$ cat src/rtl/hypot_pkg.sv
// hypot_pkg: shared FSM encoding, default widths and the round-robin pick
// function for the hypotenuse scheduler.
package hypot_pkg;
  typedef enum logic [2:0] {IDLE, GRANT, START, WAIT, RESP} state_t;
  localparam int W_DEF = 8;
  localparam int TIMEOUT_DEF = 63;
  // Scans ptr, ptr+1, ... modulo n; the reverse loop lets the nearest hit win.
  function automatic logic [2:0] rr_pick(input logic [7:0] valid, input logic [2:0] ptr, input int n = 8);
    logic [2:0] pick;
    int j;
    pick = '0;
    for (int k = n - 1; k >= 0; k--) begin
      j = int'(ptr) + k;
      if (j >= n) j -= n;
      if (valid[j[2:0]]) pick = j[2:0];
    end
    return pick;
  endfunction
endpackage

$ cat src/rtl/rr_arbiter.sv
// rr_arbiter: combinational round-robin picker over NREQ valid bits,
// starting the search at i_ptr.
module rr_arbiter import hypot_pkg::*; #(
  parameter int NREQ = 4,
  localparam int IW = $clog2(NREQ)
) (
  input  logic [NREQ-1:0] i_valid,
  input  logic [IW-1:0]   i_ptr,
  output logic [IW-1:0]   o_idx,
  output logic            o_any
);
  logic [7:0] w_v;
  logic [2:0] w_p;
  logic [2:0] w_pick;
  assign w_v = 8'(i_valid);
  assign w_p = 3'(i_ptr);
  assign w_pick = rr_pick(w_v, w_p, NREQ);
  assign o_idx = IW'(w_pick);
  assign o_any = |i_valid;
endmodule

$ cat src/rtl/hypot_sched.sv
// hypot_sched: round-robin scheduler sharing one iterative hypotenuse engine
// between NREQ requesters, with a watchdog that aborts hung operations.
module hypot_sched import hypot_pkg::*; #(
  parameter int NREQ = 4,
  parameter int W = W_DEF,
  parameter int TIMEOUT = TIMEOUT_DEF
) (
  input  logic            clk,
  input  logic            rst_n,
  input  logic            ena,
  input  logic [NREQ-1:0] req_valid,
  input  logic [NREQ*W-1:0] req_x,
  input  logic [NREQ*W-1:0] req_y,
  output logic [NREQ-1:0] req_ready,
  output logic [NREQ-1:0] rsp_valid,
  output logic [W-1:0]    rsp_data,
  output logic            rsp_err,
  output logic            eng_start,
  output logic [W-1:0]    eng_x,
  output logic [W-1:0]    eng_y,
  input  logic            eng_done,
  input  logic [W-1:0]    eng_result,
  output logic            busy
);
  localparam int IW = $clog2(NREQ);
  localparam int CW = $clog2(TIMEOUT + 1);
  state_t r_state, w_state_n;
  logic [IW-1:0] r_ptr, w_ptr_n, r_gnt, w_gnt_n, w_win;
  logic [CW-1:0] r_wd, w_wd_n;
  logic [NREQ-1:0] r_ready, w_ready_n, r_rsp_valid, w_rsp_valid_n, w_win_oh, w_gnt_oh;
  logic [W-1:0] r_rsp_data, w_rsp_data_n, r_x, w_x_n, r_y, w_y_n;
  logic r_rsp_err, w_rsp_err_n, r_start, w_start_n, r_busy, w_busy_n, w_any;
  logic [W-1:0] w_xa [NREQ];
  logic [W-1:0] w_ya [NREQ];
  for (genvar g = 0; g < NREQ; g++) begin : g_slice
    assign w_xa[g] = req_x[g*W +: W];
    assign w_ya[g] = req_y[g*W +: W];
  end
  rr_arbiter #(.NREQ(NREQ)) u_arb (
    .i_valid(req_valid),
    .i_ptr  (r_ptr),
    .o_idx  (w_win),
    .o_any  (w_any)
  );
  assign w_win_oh = NREQ'(1) << w_win;
  assign w_gnt_oh = NREQ'(1) << r_gnt;
  always_comb begin
    w_state_n = r_state;
    w_ptr_n = r_ptr;
    w_gnt_n = r_gnt;
    w_wd_n = r_wd;
    w_ready_n = r_ready;
    w_rsp_valid_n = r_rsp_valid;
    w_rsp_data_n = r_rsp_data;
    w_rsp_err_n = r_rsp_err;
    w_start_n = r_start;
    w_x_n = r_x;
    w_y_n = r_y;
    case (r_state)
      IDLE: if (w_any) begin
        w_state_n = GRANT;
        w_gnt_n = w_win;
        w_ready_n = w_win_oh;
      end
      GRANT: begin
        w_state_n = START;
        w_ready_n = '0;
        w_x_n = w_xa[r_gnt];
        w_y_n = w_ya[r_gnt];
        w_ptr_n = (r_gnt == IW'(NREQ - 1)) ? '0 : r_gnt + IW'(1);
        w_start_n = 1'b1;
      end
      START: begin
        w_state_n = WAIT;
        w_start_n = 1'b0;
        w_wd_n = '0;
      end
      WAIT: if (eng_done || r_wd == CW'(TIMEOUT - 1)) begin
        // done takes priority over a simultaneous watchdog expiry
        w_state_n = RESP;
        w_rsp_valid_n = w_gnt_oh;
        w_rsp_data_n = eng_done ? eng_result : '0;
        w_rsp_err_n = !eng_done;
      end else begin
        w_wd_n = r_wd + CW'(1);
      end
      RESP: begin
        w_state_n = IDLE;
        w_rsp_valid_n = '0;
      end
      default: w_state_n = IDLE;
    endcase
    w_busy_n = w_state_n != IDLE;
  end
  always_ff @(posedge clk or negedge rst_n) begin
    if (!rst_n) begin
      r_state <= IDLE;
      r_ptr <= '0;
      r_gnt <= '0;
      r_wd <= '0;
      r_ready <= '0;
      r_rsp_valid <= '0;
      r_rsp_data <= '0;
      r_rsp_err <= 1'b0;
      r_start <= 1'b0;
      r_x <= '0;
      r_y <= '0;
      r_busy <= 1'b0;
    end else if (ena) begin
      r_state <= w_state_n;
      r_ptr <= w_ptr_n;
      r_gnt <= w_gnt_n;
      r_wd <= w_wd_n;
      r_ready <= w_ready_n;
      r_rsp_valid <= w_rsp_valid_n;
      r_rsp_data <= w_rsp_data_n;
      r_rsp_err <= w_rsp_err_n;
      r_start <= w_start_n;
      r_x <= w_x_n;
      r_y <= w_y_n;
      r_busy <= w_busy_n;
    end
  end
  assign req_ready = r_ready;
  assign rsp_valid = r_rsp_valid;
  assign rsp_data = r_rsp_data;
  assign rsp_err = r_rsp_err;
  assign eng_start = r_start;
  assign eng_x = r_x;
  assign eng_y = r_y;
  assign busy = r_busy;
endmodule

$ cat config.mk
export PLATFORM = asap7
export DESIGN_NAME = hypot_sched
export DESIGN_NICKNAME = d
export VERILOG_FILES = /design/src/rtl/hypot_pkg.sv /design/src/rtl/rr_arbiter.sv /design/src/rtl/hypot_sched.sv
export SDC_FILE = /design/constraint.sdc
export NUM_CORES = 1
export LEC_CHECK = 0
export BUFFER_PORTS_ARGS = -buffer_cell BUFx2_ASAP7_75t_R
export CORE_MARGIN = 1.2
export CORE_UTILIZATION = 52
export CORNER = BC
export CTS_CLUSTER_DIAMETER = 10
export CTS_CLUSTER_SIZE = 24
export DETAILED_ROUTE_END_ITERATION = 8
export GPL_TIMING_DRIVEN = 1
export PLACE_DENSITY = 0.82
export SETUP_SLACK_MARGIN = 20.0
export SLEW_MARGIN = 20
export SYNTH_ARGS = -nofsm -noshare
export SYNTH_HDL_FRONTEND = slang
export SYNTH_SLANG_ARGS = --single-unit
$ cat constraint.sdc
# times in ps, capacitances in fF
create_clock -name clk -period 217 [get_ports clk]
set_input_delay 21.7 -clock clk [delete_from_list [all_inputs] [get_ports clk]]
set_output_delay 21.7 -clock clk [all_outputs]
set_load 2 [all_outputs]
==> impl_metrics.json, run 1 <==
{
  "status": "completed",
  "ctsRootBufferMaster": "BUFx2",
  "reg2reg_from": "r_state[1]",
  "grt_use_total": 0.0856,
  "crit_start": "r_state[1]",
  "ant_nets": 0,
  "dieArea_um2": 136,
  "reg2reg_depth": 5,
  "cts_buffer_depth": 2,
  "synth_cell_types": 35,
  "rsz0062_at_grt": "false",
  "worstSetupPathType": "flop to flop",
  "overflow": 0,
  "r2r_end": "r_wd[3]",
  "gp_congestion": 0.569,
  "ctsHtreeMaxLevel": 2,
  "mostFrequentLayoutCells": "BUFx2, INVx1, DFFASRHQNx1, TIEHIx1, NAND2x1",
  "seq_area_frac_synth": 0.409,
  "synthCells": 352,
  "numCtsBuffers": 5,
  "crit_chain": "INVx1 > AND3x1 > OA21x2 > AND5x1 > OR3x1",
  "drt-total-wl_um": 965,
  "cp-end-kind": "flop",
  "path_max_fanout": 10,
  "wl_m3_um": 445,
  "grt_pass1_wl_um": 1550,
  "drt-m2-wl_um": 308,
  "power_leakage_nw": 29.2,
  "clk_pin_slew_ps": 35,
  "cts_tree": "done",
  "setup_viol_count_final": 0,
  "drive_above_1_share": 0.424,
  "min_period_ps": 193,
  "grt_pass1_vias": 3437,
  "synth-async-reset-ratio": 1.00,
  "max_cap_violations": 0,
  "hold_viol_final": 0,
  "rows": 33,
  "drc": 0,
  "fin_worst_skew_ps": 4.07,
  "vias": 3660,
  "final_common_cell": "BUFx2",
  "dr_wl_m4_um": 164,
  "hold-worst-slack_ps": 0.387,
  "place_hpwl_um": 751,
  "wl_per_cell_um": 1.64,
  "max-slew-margin-rel": 0.471,
  "drt_pre_antenna_iters": 3,
  "die_x_um": 11.7,
  "io_buffers": 114,
  "start_kind": "flop",
  "drt-initial-drc-count": 77,
  "ys.flop_type": "DFFASRHQNx1",
  "grt_start_max_net_pins": 49,
  "die_h_um": 11.7,
  "cpPeakStageDelay_ps": 57,
  "cp_slowest_cell": "DFFASRHQNx1",
  "p_total_mw": 1.89,
  "r2r_slack_ps": 24,
  "area_growth_pct": 30.0,
  "finalSetupTns_ps": 0,
  "drv_slew": 0,
  "fin_area_um2": 57.9,
  "synth_warnings": 1,
  "cp.required_ps": 246,
  "cp-endpoint": "r_wd[3]",
  "vdd_drop_max_mv": 8.73,
  "netlist_area_um2": 44.5,
  "top_layer": "M5",
  "p_per_area_nw_per_um2": 32700,
  "syn_area_per_cell_um2": 0.127,
  "start_util": 0.545,
  "worstPathArrival_ps": 222,
  "clkSinkCount": 48,
  "postPlaceCellArea_um2": 55.9,
  "core_area_um2": 81.8,
  "vias_per_cell": 6.20,
  "period_share": 0.890,
  "synth_seq_cells": 48,
  "nets": 603,
  "antennaDiodeCount": 0,
  "hold_path_class": "primary input to asynchronous set/reset pin",
  "clkLatencyLatePin_ps": 41,
  "tightest_slew_ps": 169,
  "max_freq_mhz": 5180,
  "num_io_pins": 115
}
-- sequential cells by signal, summed over array words and instances, names as in the netlist, 2 cells and up --
name and flops:
eng_x 8, eng_y 8, r_gnt 2, r_ptr 2, r_state 3, r_wd 6
req_ready 4, rsp_data 8, rsp_valid 4
-- worst max-delay path, delay by kind of cell (launching register included) --
kind	cells	cell delay, ps
AO/OA/AOI/OAI	1	30
AND/OR/NAND/NOR	3	72
buffers and inverters	1	20
flip-flops	1	57
-- cell type report --
cell class | count | area (um2)
clock buffers | 6 | 0.539
well taps | 66 | 1.92
fillers | 475 | 23.9
inverters | 82 | 3.62
tie cells | 48 | 2.10
flip-flops and latches | 48 | 18.2
multi-input cells | 199 | 20.9
clock inverters | 2 | 0.175
repair buffers | 139 | 10.4
-- report_power, final --
| group | switching (mW) | internal, mW | leakage [nW] |
|---|---|---|---|
| clock network | 0.112 | 0.0588 | 0.500 |
| registers | 0.0691 | 0.523 | 5.52 |
| logic | 0.577 | 0.550 | 23.2 |
-- metrics by stage --
step,std cells,worst slack [ps],util
finish,590,23.8,0.708
floorplan,399,21.6,-
global placement,567,22.6,0.683
detailed placement,567,20.3,0.683
CTS,585,21.5,0.701
global route,590,20.2,0.708
-- cells in the mapped netlist (2+ instances only) --
cell type,count,area [um2]
OA21x2,21,2.14
BUFx3,6,0.525
OR3x4,2,0.262
AOI21x1,3,0.350
DFFASRHQNx1,48,18.2
AO32x1,2,0.233
OAI21x1,17,1.98
NOR2x1,10,0.875
BUFx6f,3,0.437
AND4x1,5,0.510
XNOR2x2,2,0.321
OA22x2,2,0.292
OR2x2,3,0.262
OA211x2,35,4.08
AND3x1,13,1.14
INVx1,81,3.54
BUFx2,13,0.948
OR4x1,3,0.306
NAND2x1,40,3.50
OR3x2,3,0.306
AO21x1,18,1.57
OR3x1,9,0.787
-- cell families (layout without fill, tap and decap cells) --
| family | count (synthesis) | after routing | share of synthesized area |
|---|---|---|---|
| buffers and inverters | 104 | 229 | 0.124 |
| AO/OA/AOI/OAI | 102 | 102 | 0.256 |
| AND/OR/NAND/NOR | 95 | 95 | 0.203 |
| flip-flops | 48 | 48 | 0.409 |
| XOR/XNOR | 2 | 2 | 0.00720 |
| other | 1 | 48 | 0.000982 |
-- layer usage --
layer / track usage / vias up
M3: 0.160 / 273
M7: 0 / -
M5: 0.0282 / 0
M6: 0 / 0
M2: 0.172 / 1897
M1: - / 1442
M4: 0.0627 / 48
-- worst min path at each step --
stage          cells after the start  slack [ps]           end           from
6_report                           1         0.4   rsp_data[1]          rst_n
5_1_grt                            1           1   rsp_data[1]          rst_n
4_1_cts                            3           2  req_ready[0]   req_valid[3]
3_5_place_dp                       3          45   rsp_data[5]  eng_result[5]
3_3_place_gp                       3          44   rsp_data[5]  eng_result[5]
2_1_floorplan                      0           5          busy          rst_n
-- repair_timing --
| action | in CTS | in global routing |
|---|---|---|
| resized for setup | 0 | 1 |
| pin swaps | 0 | 1 |
| hold buffers | 8 | 0 |
| endpoints found under the hold margin | 8 | 0 |
| setup buffers | 2 | 5 |
| endpoints found under the setup margin | 4 | 4 |
No activity file was read; power rests on OpenSTA's default activity.
==> inputs of run 2 (changes only) <==
Settings changed: ABC_AREA set to 1, CORE_UTILIZATION 52 to 53, REMOVE_ABC_BUFFERS set to 1, TNS_END_PERCENT set to 10.
==> impl_metrics.json, run 2 <==
{
  "p_per_area_nw_per_um2": 34300,
  "setup_viol_count_final": 0,
  "postPlaceCellArea_um2": 59.2,
  "synth-simple-area-share": 0.225,
  "seq_area_frac_synth": 0.380,
  "synth_fa_ha_area_frac": 0,
  "start_kind": "flop",
  "antennaDiodeCount": 0,
  "cp.required_ps": 245,
  "core_area_um2": 86.8,
  "hold_path_class": "primary input to flop",
  "path_max_fanout": 12,
  "synth-compound-area-share": 0.272,
  "synth_comb_area_leader": "compound AO/OA/AOI/OAI gates",
  "power_switching_mw": 1.01,
  "netlist_area_um2": 47.9,
  "pwr-share-clk": 0.078,
  "max-slew-margin-rel": 0.505,
  "area_growth_pct": 32.2,
  "io_buffers": 114,
  "period_share": 0.913,
  "tightest_slew_ps": 159,
  "synth_xor_area_frac": 0.0238,
  "drt_pre_antenna_iters": 4,
  "min_period_ps": 198,
  "nets": 625,
  "grt_pass1_vias": 3766,
  "power.internal_mw": 1.16,
  "dieArea_um2": 142,
  "synth_top_area_share": 0.380,
  "ys_top_cells_by_area": "DFFASRHQNx1, OAI21x1, AOI221x1",
  "drt-initial-drc-count": 75,
  "synth_warnings": 1,
  "switching_share": 0.467,
  "synth_commonest_cells": "INVx1, DFFASRHQNx1, NOR2x1, OAI21x1, AOI21x1",
  "synth_seq_cells": 48,
  "pwr-share-seq": 0.283,
  "start_util": 0.552,
  "power_leakage_nw": 30.5,
  "vias": 3710,
  "ctsHtreeMaxLevel": 2,
  "worstSetupPathType": "flop to flop",
  "finalSetupTns_ps": 0,
  "fin_area_um2": 63.3,
  "max_cap_violations": 0,
  "rsz0062_at_grt": "true",
  "cts_buffer_depth": 2,
  "comb_power_share": 0.639,
  "die_x_um": 11.9,
  "numCtsBuffers": 5,
  "vias_per_cell": 6.05,
  "cts_tree": "done",
  "drt-total-wl_um": 997,
  "drive_above_1_share": 0.402,
  "yosysMostFrequentCell": "INVx1",
  "synth_cell_types": 32,
  "synth_area_leader_cell": "DFFASRHQNx1",
  "worstPathArrival_ps": 226,
  "num_io_pins": 115,
  "grt_start_max_net_pins": 49,
  "gp_congestion": 0.540,
  "overflow": 0,
  "ant_nets": 0,
  "synth-async-reset-ratio": 1.00,
  "status": "completed",
  "synthCells": 341,
  "final_common_cell": "BUFx2",
  "clkSinkCount": 48,
  "rows": 34,
  "grt_use_total": 0.0869,
  "wl_per_cell_um": 1.63,
  "nFillCells": 458,
  "hold_viol_final": 0,
  "drv_slew": 0,
  "place_hpwl_um": 775,
  "syn_area_per_cell_um2": 0.140,
  "drc": 0,
  "ctsResizeCount": 0,
  "fin_worst_skew_ps": 4.06,
  "clk_pin_slew_ps": 30,
  "die_h_um": 11.9,
  "max_freq_mhz": 5050,
  "ys.flop_type": "DFFASRHQNx1",
  "clkLatencyLatePin_ps": 41,
  "mostFrequentLayoutCells": "BUFx2, INVx1, DFFASRHQNx1, TIEHIx1",
  "grt_pass1_wl_um": 1610,
  "vdd_drop_max_mv": 11.1,
  "cp-end-kind": "flop",
  "ctsRootBufferMaster": "BUFx2"
}
## run 2: logic make-up after synthesis
kind of cell,Yosys count
xor gates and xnor gates,7
and+or+nand+nor,106
buffers and inverters,80
AOI/OAI and AO/OA,99
other,1
DFF,48
## run 2: power by group through the flow
stage	registers (mW)	logic (mW)	clock network, mW
floorplan	0.654	0.991	0
global placement	0.635	1.29	0
detailed placement	0.638	1.30	0
CTS	0.616	1.39	0.171
global route	0.622	1.45	0.179
finish	0.615	1.39	0.169
## run 2: per-layer routing
metal  global-route usage  up-vias  wire (um)
M3                  0.175      213        481
M5                 0.0473        2        109
M7                      0        -          0
M4                 0.0348       90         94
M1                      -     1470          -
M2                  0.170     1935        312
M6                      0        0          0
## run 2: worst max-delay path: stages (launching register included)
cell and delay (ps):
DFFASRHQNx1 46, BUFx6f 22, INVx5 13, NAND2x2 9, AOI21x1 20, NOR2x2 17, NAND2x2 13, INVx2 6
AOI21x1 15, NAND2x2 11, OAI21x1 10
## run 2: worst paths after layout
| kind | from | end | slack (ps) | depth (start not counted) |
|---|---|---|---|---|
| setup / recovery | r_ptr[0] | req_ready[1] | 19 | 10 |
| hold / removal | eng_result[4] | rsp_data[4] | 3 | 4 |
| setup reg to reg | r_ptr[0] | req_ready[1] | 19 | 10 |
| hold reg to reg | rsp_data[6] | rsp_data[6] | 38 | 1 |
| max in group asynchronous | rst_n | eng_x[5] | 176 | 1 |
| min in group asynchronous | rst_n | r_wd[3] | 5 | 1 |
## run 2: repair_timing
| item | CTS | global route |
|---|---|---|
| pin swaps | 1 | 0 |
| endpoints found under the hold margin | 25 | 0 |
| hold buffers | 41 | 0 |
| endpoints found under the setup margin | 9 | 17 |
| setup buffers | 2 | 1 |
## run 2: per-stage QoR
step	instances	worst slack [ps]	util	hold WS [ps]	total power, mW
finish	613	18.9	0.729	3.07	2.17
global route	613	12.0	0.729	0.528	2.26
CTS	612	17.1	0.728	2.51	2.18
detailed placement	562	17.2	0.683	37.4	1.94
global placement	562	20.9	0.683	37.2	1.92
floorplan	375	-20.5	-	4.80	1.65
## run 2: layout make-up
type | count | area, um2 | share of cell area
Clock buffer | 7 | 0.671 | 0.0106
Inverter | 67 | 3.18 | 0.0502
Multi-Input combinational cell | 212 | 24.9 | 0.394
Sequential cell | 48 | 18.2 | 0.288
Tap cell | 68 | 1.98 | 0.0313
Tie cell | 48 | 2.10 | 0.0332
Timing Repair Buffer | 163 | 12.2 | 0.193
==> inputs of run 3 (changes only) <==
Settings changed: RECOVER_POWER set to 100.
==> impl_metrics.json, run 3 (synthesis gave the netlist of run 2 again) <==
{
  "cp-end-kind": "flop",
  "fin_worst_skew_ps": 4.00,
  "cpPeakStageDelay_ps": 46,
  "io_buffers": 114,
  "ant_nets": 0,
  "worstSetupPathType": "flop to flop",
  "finalNonFillerCells": 613,
  "drc": 0,
  "grt_start_max_net_pins": 49,
  "hold_viol_final": 0,
  "final_common_cell": "BUFx2",
  "status": "completed",
  "vias": 3734,
  "worst_slack_ps": 14.9,
  "clkSinkCount": 48,
  "max-slew-margin-rel": 0.507,
  "vias_per_cell": 6.09,
  "nFillCells": 464,
  "wl_per_cell_um": 1.63,
  "max_freq_mhz": 4950,
  "hold_path_class": "primary input to flop",
  "ctsHtreeMaxLevel": 2,
  "die_h_um": 11.9,
  "gp_congestion": 0.540,
  "dieArea_um2": 142,
  "drv_slew": 0,
  "overflow": 0,
  "setup_viol_count_final": 0,
  "drt-total-wl_um": 1000,
  "place_worst_setup_slack_ps": 17.2,
  "drt_pre_antenna_iters": 4,
  "grt_pass1_vias": 3766,
  "power_switching_mw": 1.00,
  "crit_chain": "BUFx6f > INVx5 > NAND2x1 > AOI21x1 > NOR2x2 > NAND2x1 > INVx2 > AOI21x1 > NAND2x2 > OAI21x1",
  "cts_tree": "done",
  "area_growth_pct": 31.1,
  "worstPathArrival_ps": 230,
  "start_kind": "flop",
  "p_per_area_nw_per_um2": 34300,
  "pwr-share-seq": 0.285,
  "grt_use_total": 0.0869,
  "rsz0062_at_grt": "true",
  "max_cap_violations": 0,
  "comb_power_share": 0.636,
  "period_share": 0.931,
  "die_x_um": 11.9,
  "ctsRootBufferMaster": "BUFx2",
  "place_hpwl_um": 775,
  "numCtsBuffers": 5,
  "fin_area_um2": 62.7,
  "core_area_um2": 86.8,
  "grt_pass1_wl_um": 1610,
  "drive_above_1_share": 0.383,
  "min_period_ps": 202,
  "start_util": 0.552,
  "pwr-share-clk": 0.079,
  "num_io_pins": 115,
  "antennaDiodeCount": 0,
  "clkLatencyLatePin_ps": 41,
  "place_inst": 562,
  "nets": 625,
  "mostFrequentLayoutCells": "BUFx2, INVx1, DFFASRHQNx1, TIEHIx1",
  "drt-initial-drc-count": 78,
  "vdd_drop_max_mv": 10.9,
  "cts_buffer_depth": 2,
  "switching_share": 0.465,
  "power_leakage_nw": 29.6,
  "power.internal_mw": 1.15,
  "tightest_slew_ps": 158,
  "clk_pin_slew_ps": 30,
  "cp.required_ps": 245,
  "path_max_fanout": 12,
  "rows": 34,
  "postPlaceCellArea_um2": 59.2,
  "p_total_mw": 2.15,
  "ctsResizeCount": 0,
  "cp_slowest_cell": "DFFASRHQNx1"
}
-- run 3: cell types whose count changed in the layout (fill, tap and decap cells not counted) --
cell / previous run / this run
NAND2x2: 16 / 10
INVx2: 5 / 3
INVx1: 58 / 62
INVx3: 1 / 0
NAND2x1: 25 / 31
BUFx2: 161 / 163
BUFx6f: 4 / 3
INVx4: 2 / 1
BUFx3: 4 / 3
-- run 3: area by class of cell --
type / count / area, um2 / share of cell area
clock buffers: 7 / 0.671 / 0.0107
inverters: 67 / 3.08 / 0.0490
multi-input cells: 212 / 24.6 / 0.391
flip-flops and latches: 48 / 18.2 / 0.290
well taps: 68 / 1.98 / 0.0316
tie cells: 48 / 2.10 / 0.0335
repair buffers: 163 / 12.1 / 0.194
-- run 3: worst paths after layout --
kind                                    start  depth (start not counted)           end  slack, ps
worst min register to register    rsp_data[6]                          1   rsp_data[6]         38
worst max register to register       r_ptr[0]                         10  req_ready[1]         15
worst max-delay path                 r_ptr[0]                         10  req_ready[1]         15
max in group asynchronous               rst_n                          1      eng_x[5]        177
worst min-delay path            eng_result[4]                          4   rsp_data[4]          3
min in group asynchronous               rst_n                          1       r_wd[3]          5
-- run 3: critical path, delay by kind of cell (launching register included) --
family / cells / cell delay, ps
simple gates: 4 / 52
buf+inv: 3 / 41
compound gates: 3 / 46
flops: 1 / 46
-- run 3: stage by stage --
stage	utilization	TNS, ps	hold WS, ps
after floorplan	-	-72.2	4.80
after global placement	0.683	0	37.2
after detailed placement	0.683	0	37.4
after CTS	0.728	0	2.51
after global routing	0.723	0	0.528
final	0.723	0	3.09
-- run 3: what timing repair did --
action                                  4_1_cts  5_1_grt
hold endpoints to repair                     25        0
setup buffers                                 2        1
endpoints found under the setup margin        9       17
pin swaps                                     1        0
hold buffers                                 41        0
-- run 3: per-layer routing --
metal / vias to the layer above / GRT usage / wire (um)
M1: 1470 / - / -
M2: 1964 / 0.170 / 317
M3: 206 / 0.175 / 481
M4: 92 / 0.0348 / 93
M5: 2 / 0.0473 / 110
M6: 0 / 0 / 0
M7: - / 0 / 0
-- run 3: power groups by stage --
stage	clock network [mW]	logic, mW	registers (mW)
finish	0.169	1.37	0.614
CTS	0.171	1.39	0.616
global route	0.179	1.43	0.621
detailed placement	0	1.30	0.638
floorplan	0	0.991	0.654
global placement	0	1.29	0.635
